## config.mk

```make
export PLATFORM = asap7
export DESIGN_NAME = tdm_demux_2ch
export DESIGN_NICKNAME = d
export VERILOG_FILES = /design/src/rtl/tdm_demux_2ch.sv
export SDC_FILE = /design/constraint.sdc
export NUM_CORES = 1
export LEC_CHECK = 0
export ABC_AREA = 1
export BUFFER_PORTS_ARGS = -buffer_cell BUFx2_ASAP7_75t_R
export CELL_PAD_IN_SITES_DETAIL_PLACEMENT = 1
export CELL_PAD_IN_SITES_GLOBAL_PLACEMENT = 1
export CORE_ASPECT_RATIO = 1.1
export CORE_MARGIN = 2.5
export CORE_UTILIZATION = 48
export CORNER = BC
export DETAILED_ROUTE_END_ITERATION = 8
export GPL_TIMING_DRIVEN = 0
export HOLD_SLACK_MARGIN = 12.0
export PLACE_DENSITY = 0.81
export RECOVER_POWER = 25
export SLEW_MARGIN = 10
export SYNTH_ARGS = -nofsm -noshare
export SYNTH_HDL_FRONTEND = slang
export SYNTH_SLANG_ARGS = --single-unit
```

## constraint.sdc

```tcl
# times in ps, capacitances in fF
create_clock -name clk -period 410 [get_ports clk]
set_input_delay 102.5 -clock clk [delete_from_list [all_inputs] [get_ports clk]]
set_output_delay 102.5 -clock clk [all_outputs]
set_load 10 [all_outputs]
```

## src/rtl/tdm_demux_2ch.sv

```systemverilog
// rtl/tdm_demux_2ch.sv - two-channel bit-interleaved TDM receive demultiplexer
module tdm_demux_2ch #(
  parameter int WIDTH = 8
) (
  input  logic             clk,
  input  logic             rst,
  input  logic             din,
  input  logic             din_valid,
  input  logic             frame_sync,
  output logic [WIDTH-1:0] out_a,
  output logic [WIDTH-1:0] out_b,
  output logic             out_valid,
  output logic             sel_cur,
  output logic             locked,
  output logic             sync_err
);

  localparam int FRAME = 2 * WIDTH;
  localparam int IW    = $clog2(FRAME);
  localparam logic [IW-1:0] LAST = IW'(FRAME - 1);

  localparam logic [0:0] HUNT = 1'b0;
  localparam logic [0:0] RECV = 1'b1;

  logic [0:0]       r_state;
  logic [IW-1:0]    r_idx;
  logic [WIDTH-1:0] r_sh_a;
  logic [WIDTH-1:0] r_sh_b;
  logic [WIDTH-1:0] r_out_a;
  logic [WIDTH-1:0] r_out_b;
  logic             r_out_valid;
  logic             r_sync_err;

  logic [IW-2:0]    w_pos;
  logic [WIDTH-1:0] w_sh_a;
  logic [WIDTH-1:0] w_sh_b;
  logic [WIDTH-1:0] w_fresh_a;

  // Bit position within the word is the counter without its channel bit.
  assign w_pos     = r_idx[IW-1:1];
  assign w_fresh_a = {{(WIDTH-1){1'b0}}, din};

  // Shift registers as they look with the current bit written in, so the
  // last bit of a frame can be included in the word loaded on the same edge.
  always_comb begin
    w_sh_a = r_sh_a;
    w_sh_b = r_sh_b;
    if (r_idx[0]) w_sh_b[w_pos] = din;
    else          w_sh_a[w_pos] = din;
  end

  // Framing state, bit counter, deserializers and output word/strobe registers.
  always_ff @(posedge clk or posedge rst) begin
    if (rst) begin
      r_state     <= HUNT;
      r_idx       <= '0;
      r_sh_a      <= '0;
      r_sh_b      <= '0;
      r_out_a     <= '0;
      r_out_b     <= '0;
      r_out_valid <= 1'b0;
      r_sync_err  <= 1'b0;
    end else begin
      r_out_valid <= 1'b0;
      r_sync_err  <= 1'b0;
      if (din_valid) begin
        if (r_state == HUNT) begin
          // Drop everything until a sync marks channel A bit 0.
          if (frame_sync) begin
            r_state <= RECV;
            r_idx   <= IW'(1);
            r_sh_a  <= w_fresh_a;
            r_sh_b  <= '0;
          end
        end else if (frame_sync && (r_idx != '0)) begin
          // Misplaced sync: abandon the partial frame and restart on this bit.
          r_sync_err <= 1'b1;
          r_idx      <= IW'(1);
          r_sh_a     <= w_fresh_a;
          r_sh_b     <= '0;
        end else begin
          // Framing free-runs; a sync at index 0 is accepted but not required.
          r_sh_a <= w_sh_a;
          r_sh_b <= w_sh_b;
          if (r_idx == LAST) begin
            r_idx       <= '0;
            r_out_a     <= w_sh_a;
            r_out_b     <= w_sh_b;
            r_out_valid <= 1'b1;
          end else begin
            r_idx <= r_idx + 1'b1;
          end
        end
      end
    end
  end

  assign out_a     = r_out_a;
  assign out_b     = r_out_b;
  assign out_valid = r_out_valid;
  assign sel_cur   = r_idx[0];
  assign locked    = (r_state == RECV);
  assign sync_err  = r_sync_err;

endmodule
```

==> qor.yml, run 1 <==
floorplan:
  ios: 25
  coreArea_um2: 65.5
  die_h_um: 13.7
  die_area_um2: 177
  die_w_um: 12.9
  start_util_pct: 50.5
  rows: 31
setup_path:
  end_kind: "output pin"
  arrival_ps: 147
  r2r-start: "r_idx[2]"
  worstPathMaxFanout: 4
  rrSetupSlack_ps: 199
  rr_worst_depth: 8
  worstSetupPathType: "register to output pin"
  cp_data_required_time_ps: 308
  critPathLaunchType: "register"
  rr_endpoint: "out_a[3]"
cts:
  cts.hold.buffers_added: 0
  postCtsSetupBuffers: 0
  cts_buffers: 5
  cts_sinks: 38
  cts-resized-gates: 0
  htree_levels: 2
  cts_root_buf: "BUFx2"
  insertion_delay_ps: 40
  cts_tree: "done"
  clock_path_buffers: 2
  path_clk_slew_ps: 28
placement:
  post-place-ws_ps: 147
  port_buffers: 23
  finalWeightedCongestion: 0.520
  dp_hpwl_um: 509
grt:
  m2_usage_pct: 10.4
  m3_usage_pct: 8.78
  grt_usage_pct: 4.53
  grt_pass1_wl_mm: 1.06
  grt_max_degree: 39
  overflow: 0
  grt.busiest_layer: "M2"
  grt_pass1_vias: 2067
  grt_use_m4_pct: 1.81
drt:
  drtAntennaViolNets: 0
  vias: 2153
  wl_um: 633
  post_drt_via_cell_ratio: 5.90
  drc_errors: 0
  dr.pass1.iters: 4
  drtIter0Drc: 45
  wire_per_inst_um: 1.73
finish:
  drive_gt1_share_pct: 24.8
  fin_nets: 307
  n_antenna_cell: 0
  area_delta_synth_final_pct: 17.5
  utilization_pct: 59.4
  num-fill-cells: 502
synth:
  synth_top_area_share_pct: 43.5
  synthTopCellsByArea: "DFFASRHQNx1, OAI21x1, AOI21x1"
  synth_top_area_cell: "DFFASRHQNx1"
  syn_area_um2: 33.1
  ys_seq_elements: 38
  ys_seq_area_share_pct: 43.5
  syn_inst: 235
  yosys_warnings: 1
  synth.distinct_cells: 23
  syn-mean-instance-area_um2: 0.141
min_path:
  min_to: "out_b[2]"
  hold_path_class: "register to register"
  hold_depth: 3
  hold_start: "out_b[2]"
sta:
  rsz0062_at_grt: "false"
  setup_viol: 0
  min_period_ps: 249
  worst_slew_pin_slew_ps: 237
  slew_viol_final: 0
  timing.fmax_mhz: 4010
  finClkSkew_ps: 4.36
  finalCritPeriodShare_pct: 60.8
  finalWorstSetupSlack_ps: 161
  slew_headroom_pct: 25.9
  final-hold-violation-count: 0
  fin_tns_setup_ps: 0
pwr:
  vdd_ir_drop_max_uv: 1780
  power.leakage_uw: 0.0192
  p_per_area_nw_per_um2: 8270
  power_uw: 322
flow_run:
  maxCapViolations: 0
run_status:
  run_status: "finished clean"
-- where the power goes --
| group | switching [uW] | internal (uW) |
|---|---|---|
| logic | 94.5 | 38.9 |
| registers | 7.84 | 101 |
| clock network | 49.0 | 30.2 |
-- cells in the final DEF (no fill, tap or decap), types with 2 or more instances in the layout --
| master | synthesis | layout |
|---|---|---|
| BUFx3 | 2 | 2 |
| NAND3x1 | 2 | 2 |
| BUFx6f | 2 | 2 |
| INVx1 | 34 | 34 |
| AOI21x1 | 24 | 24 |
| INVx2 | 2 | 2 |
| NAND2x1 | 15 | 15 |
| BUFx2 | 6 | 34 |
| AND2x2 | 12 | 12 |
| TIEHIx1 | 1 | 38 |
| OAI21x1 | 59 | 59 |
| INVx3 | 0 | 2 |
| NAND2x2 | 2 | 2 |
| DFFASRHQNx1 | 38 | 38 |
| NOR2x1 | 11 | 11 |
| AO21x1 | 3 | 3 |
| OR2x2 | 14 | 14 |
| AND3x1 | 2 | 2 |
-- cells in the mapped netlist, drive strengths merged --
cell type	n
OAI21	59
OR2	14
AND2	12
NOR3	1
TIEHI	1
BUF	12
AOI21	24
OR4	1
NAND2	17
INV	37
AO21	3
NAND3	2
DFFASRHQN	38
AND3	2
NOR2	12
-- area by class of cell --
| type | instances | area, um2 | share of cell area [%] |
|---|---|---|---|
| Buffer | 12 | 1.28 | 3.30 |
| Inverter | 37 | 1.69 | 4.35 |
| Clock inverter | 2 | 0.146 | 0.375 |
| Tie cell | 38 | 1.66 | 4.27 |
| Timing Repair Buffer | 23 | 1.68 | 4.31 |
| Sequential cell | 38 | 14.4 | 37.0 |
| Clock buffer | 6 | 0.539 | 1.39 |
| Tap cell | 62 | 1.81 | 4.65 |
| Multi-Input combinational cell | 147 | 15.7 | 40.3 |
-- worst max-delay path by stage --
| stage | start | to | slack [ps] | cells past startpoint |
|---|---|---|---|---|
| 3_5_place_dp | din_valid | r_sh_a[7] | 147 | 8 |
| 2_1_floorplan | din_valid | r_sh_a[6] | 180 | 7 |
| 4_1_cts | locked | locked | 160 | 2 |
| 6_report | locked | locked | 161 | 2 |
| 5_1_grt | r_idx[0] | sel_cur | 154 | 3 |
| 3_3_place_gp | din_valid | r_sh_a[6] | 149 | 8 |
-- routing by layer --
| metal | wire length (um) | share of wire (%) | up-vias |
|---|---|---|---|
| M7 | 0 | 0 | - |
| M6 | 0 | 0 | 0 |
| M5 | 14 | 2.2 | 0 |
| M4 | 53 | 8.4 | 14 |
| M3 | 303 | 48 | 81 |
| M2 | 261 | 41 | 1215 |
| M1 | - | - | 843 |
-- stage by stage --
stage               std cells  area, um2  hold WS (ps)
floorplan                 272       34.7          49.2
detailed placement        357       38.2          44.7
global placement          357       38.2          44.2
finish                    365       38.9          44.8
CTS                       365       38.9          45.3
global route              365       38.9          46.5
-- kinds of logic after synthesis --
logic type,count (synthesis),share of synthesized area [%]
buf+inv,49,8.98
other cells,1,0.132
compound gates,86,30.0
flops,38,43.5
simple gates,61,17.3
-- registers in the layout, summed over array words and instances (netlist names) --
register   count
locked         1
out_a          8
out_b          8
out_valid      1
r_idx          4
r_sh_a         8
r_sh_b         7
sync_err       1
-- critical path, cell delays in order, from the launching register on --
cell         delay (ps)
DFFASRHQNx1          56
INVx1                19
BUFx2                30
Power figures use the tool's default switching activity.
==> run 2: changes to the inputs <==
- ABC_AREA: 1 -> 0
- CORE_UTILIZATION: 48 -> 47
- PLACE_DENSITY: 0.81 -> 0.79
- clock period: 410 -> 260 ps (I/O delays scaled with it)
==> qor.yml, run 2 <==
sta:
  finalCritPeriodShare_pct: 86.2
  final-hold-violation-count: 0  # unchanged
  rsz0062_at_grt: "false"  # unchanged
  slew_viol_final: 0  # unchanged
  fin_tns_setup_ps: 0  # unchanged
  setup_viol: 0  # unchanged
  holdWs_ps: 38.4  # was 44.8 ps
  finClkSkew_ps: 4.00  # was 4.36 ps
  worst_slew_pin_slew_ps: 234  # was 237 ps
  slew_headroom_pct: 26.9  # was 25.9%
  finalWorstSetupSlack_ps: 36.0  # was 161 ps
  min_period_ps: 224
  timing.fmax_mhz: 4460
cts:
  postCtsSetupBuffers: 0  # unchanged
  clock_path_buffers: 2  # unchanged
  cts_root_buf: "BUFx2"  # unchanged
  path_clk_slew_ps: 25  # was 28 ps
  htree_levels: 2  # unchanged
  cts_buffers: 5  # unchanged
  cts.hold.buffers_added: 0  # unchanged
  cts_tree: "done"  # unchanged
  insertion_delay_ps: 40  # about the same
  cts-resized-gates: 0  # unchanged
  cts_sinks: 38  # unchanged
placement:
  dp_hpwl_um: 439  # was 509 um
  finalWeightedCongestion: 0.536  # was 0.520
  placed_area_um2: 35.2  # was 38.2 um2
  port_buffers: 22  # was 23
  post-place-ws_ps: 51.7  # was 147 ps
floorplan:
  rows: 30  # was 31
  ios: 25  # unchanged
  coreArea_um2: 61.2  # was 65.5 um2
  start_util_pct: 49.4  # was 50.5%
  die_w_um: 12.6  # was 12.9 um
  die_area_um2: 170  # was 177 um2
  die_h_um: 13.4  # was 13.7 um
pwr:
  clockPowerShare_pct: 27.1  # was 24.6%
  netSwitchingFraction_pct: 40.4  # was 47.1%
  p_seq_share_pct: 34.3  # was 33.9%
  switching_power_uw: 233  # was 151 uW
  p_per_area_nw_per_um2: 15900  # was 8270 nW/um2
  internal-power_uw: 343  # was 170 uW
  vdd_ir_drop_max_uv: 3410  # was 1780 uV
  power_uw: 576  # was 322 uW
  power.leakage_uw: 0.0187  # was 0.0192 uW
  combPwrFrac_pct: 38.5  # was 41.5%
synth:
  ys_seq_elements: 38  # unchanged
  synthArstFlopShare_pct: 100  # unchanged
  synthTopCellsByArea: "DFFASRHQNx1, AOI21x1, AO21x1"  # was DFFASRHQNx1, OAI21x1, AOI21x1
  syn-mean-instance-area_um2: 0.143  # was 0.141 um2
  synth.distinct_cells: 29  # was 23
  yosysMostFrequentCell: "DFFASRHQNx1"  # was OAI21x1
  ys_seq_area_share_pct: 47.6  # was 43.5%
  synth_common_cells: "DFFASRHQNx1, INVx1, AO21x1"  # was OAI21x1, DFFASRHQNx1, INVx1
  synth_top_area_share_pct: 47.6  # was 43.5%
  synth_top_flop_cell: "DFFASRHQNx1"  # unchanged
  syn_area_um2: 30.3  # was 33.1 um2
  syn_inst: 211  # was 235
  yosys_warnings: 1  # unchanged
  synth_top_area_cell: "DFFASRHQNx1"  # unchanged
flow_run:
  maxCapViolations: 0  # unchanged
drt:
  drtAntennaViolNets: 0  # unchanged
  dr_wl_m3_um: 300  # was 303 um
  post_drt_via_cell_ratio: 6.22  # was 5.90
  wire_per_inst_um: 1.79  # was 1.73 um
  dr.pass1.iters: 2  # was 4
  dr_wl_m4_um: 35  # was 53 um
  vias: 2104  # was 2153
  drc_errors: 0  # unchanged
  drtIter0Drc: 95  # was 45
  top_layer: "M5"  # unchanged
  m2Wirelength_um: 249  # was 261 um
  wl_um: 604  # was 633 um
finish:
  n_antenna_cell: 0  # unchanged
  drive_gt1_share_pct: 26.6  # was 24.8%
  area_delta_synth_final_pct: 19.4  # was 17.5%
  stdcell_area_um2: 36.1  # was 38.9 um2
  num-fill-cells: 474  # was 502
  fin_nets: 282  # was 307
  layout_common_cells: "DFFASRHQNx1, TIEHIx1, BUFx2, INVx1, AO21x1"  # was OAI21x1, DFFASRHQNx1, TIEHIx1, INVx1, BUFx2
grt:
  grt_pass1_vias: 1964  # was 2067
  overflow: 0  # unchanged
  grt_pass1_wl_um: 982  # was 1.06 mm
  grt_usage_pct: 4.39  # was 4.53%
  grt_max_degree: 39  # unchanged
min_path:
  hold_path_class: "register to register"  # unchanged
setup_path:
  critPathLaunchType: "register"  # unchanged
  end_kind: "output pin"  # unchanged
  worstPathMaxFanout: 8  # was 4
  arrival_ps: 159  # was 147 ps
  worstSetupPathType: "register to output pin"  # unchanged
  cp_data_required_time_ps: 195  # was 308 ps
run_status:
  run_status: "finished clean"  # unchanged
[run 2: path summary, 6_finish.rpt]
check / from / end / slack [ps] / cells past startpoint
setup / recovery: r_idx[0] / sel_cur / 36 / 3
hold / removal: r_sh_b[6] / r_sh_b[6] / 38 / 1
setup reg to reg: r_idx[3] / out_b[5] / 58 / 7
hold reg to reg: r_sh_b[6] / r_sh_b[6] / 38 / 1
max in group asynchronous: rst / r_sh_a[2] / 143 / 2
min in group asynchronous: rst / out_b[2] / 82 / 2
[run 2: area by class of cell]
| class | instances | area, um2 | share of cell area (%) |
|---|---|---|---|
| tie | 38 | 1.66 | 4.60 |
| tap | 60 | 1.75 | 4.84 |
| sequential | 38 | 14.4 | 39.9 |
| inverter | 35 | 1.57 | 4.36 |
| buffer | 18 | 1.82 | 5.04 |
| clock inverter | 1 | 0.0729 | 0.202 |
| clock buffer | 7 | 0.831 | 2.30 |
| multi-input combinational | 119 | 12.4 | 34.3 |
| timing repair buffer | 22 | 1.60 | 4.44 |
[run 2: cells by family after synthesis]
| group | Yosys count | synth area share, % |
|---|---|---|
| other | 1 | 0.145 |
| buffers and inverters | 53 | 11.2 |
| AOI/OAI and AO/OA | 66 | 24.0 |
| DFF | 38 | 47.6 |
| and+or+nand+nor | 53 | 17.0 |
[run 2: routing by layer]
layer / vias to the layer above / global-route usage [%]
M2: 1182 / 9.93
M6: 0 / 0
M4: 24 / 1.50
M1: 817 / -
M5: 0 / 1.38
M7: - / 0
M3: 81 / 8.52
[run 2: critical path, cell delays in order, from the launching register on]
cell	delay (ps)
DFFASRHQNx1	42
BUFx3	19
INVx1	23
BUFx2	33
[run 2: per-stage QoR]
step           util, %  std cells
6_report          59.0        338
5_1_grt           59.0        338
4_1_cts           59.0        338
3_5_place_dp      57.5        330
3_3_place_gp      57.5        330
2_1_floorplan        -        248
[run 2: power groups by stage]
stage / clock network, uW / registers, uW / logic (uW)
detailed placement: 0 / 203 / 223
global placement: 0 / 203 / 222
CTS: 158 / 198 / 223
global route: 165 / 199 / 231
finish: 156 / 198 / 222
floorplan: 0 / 202 / 190
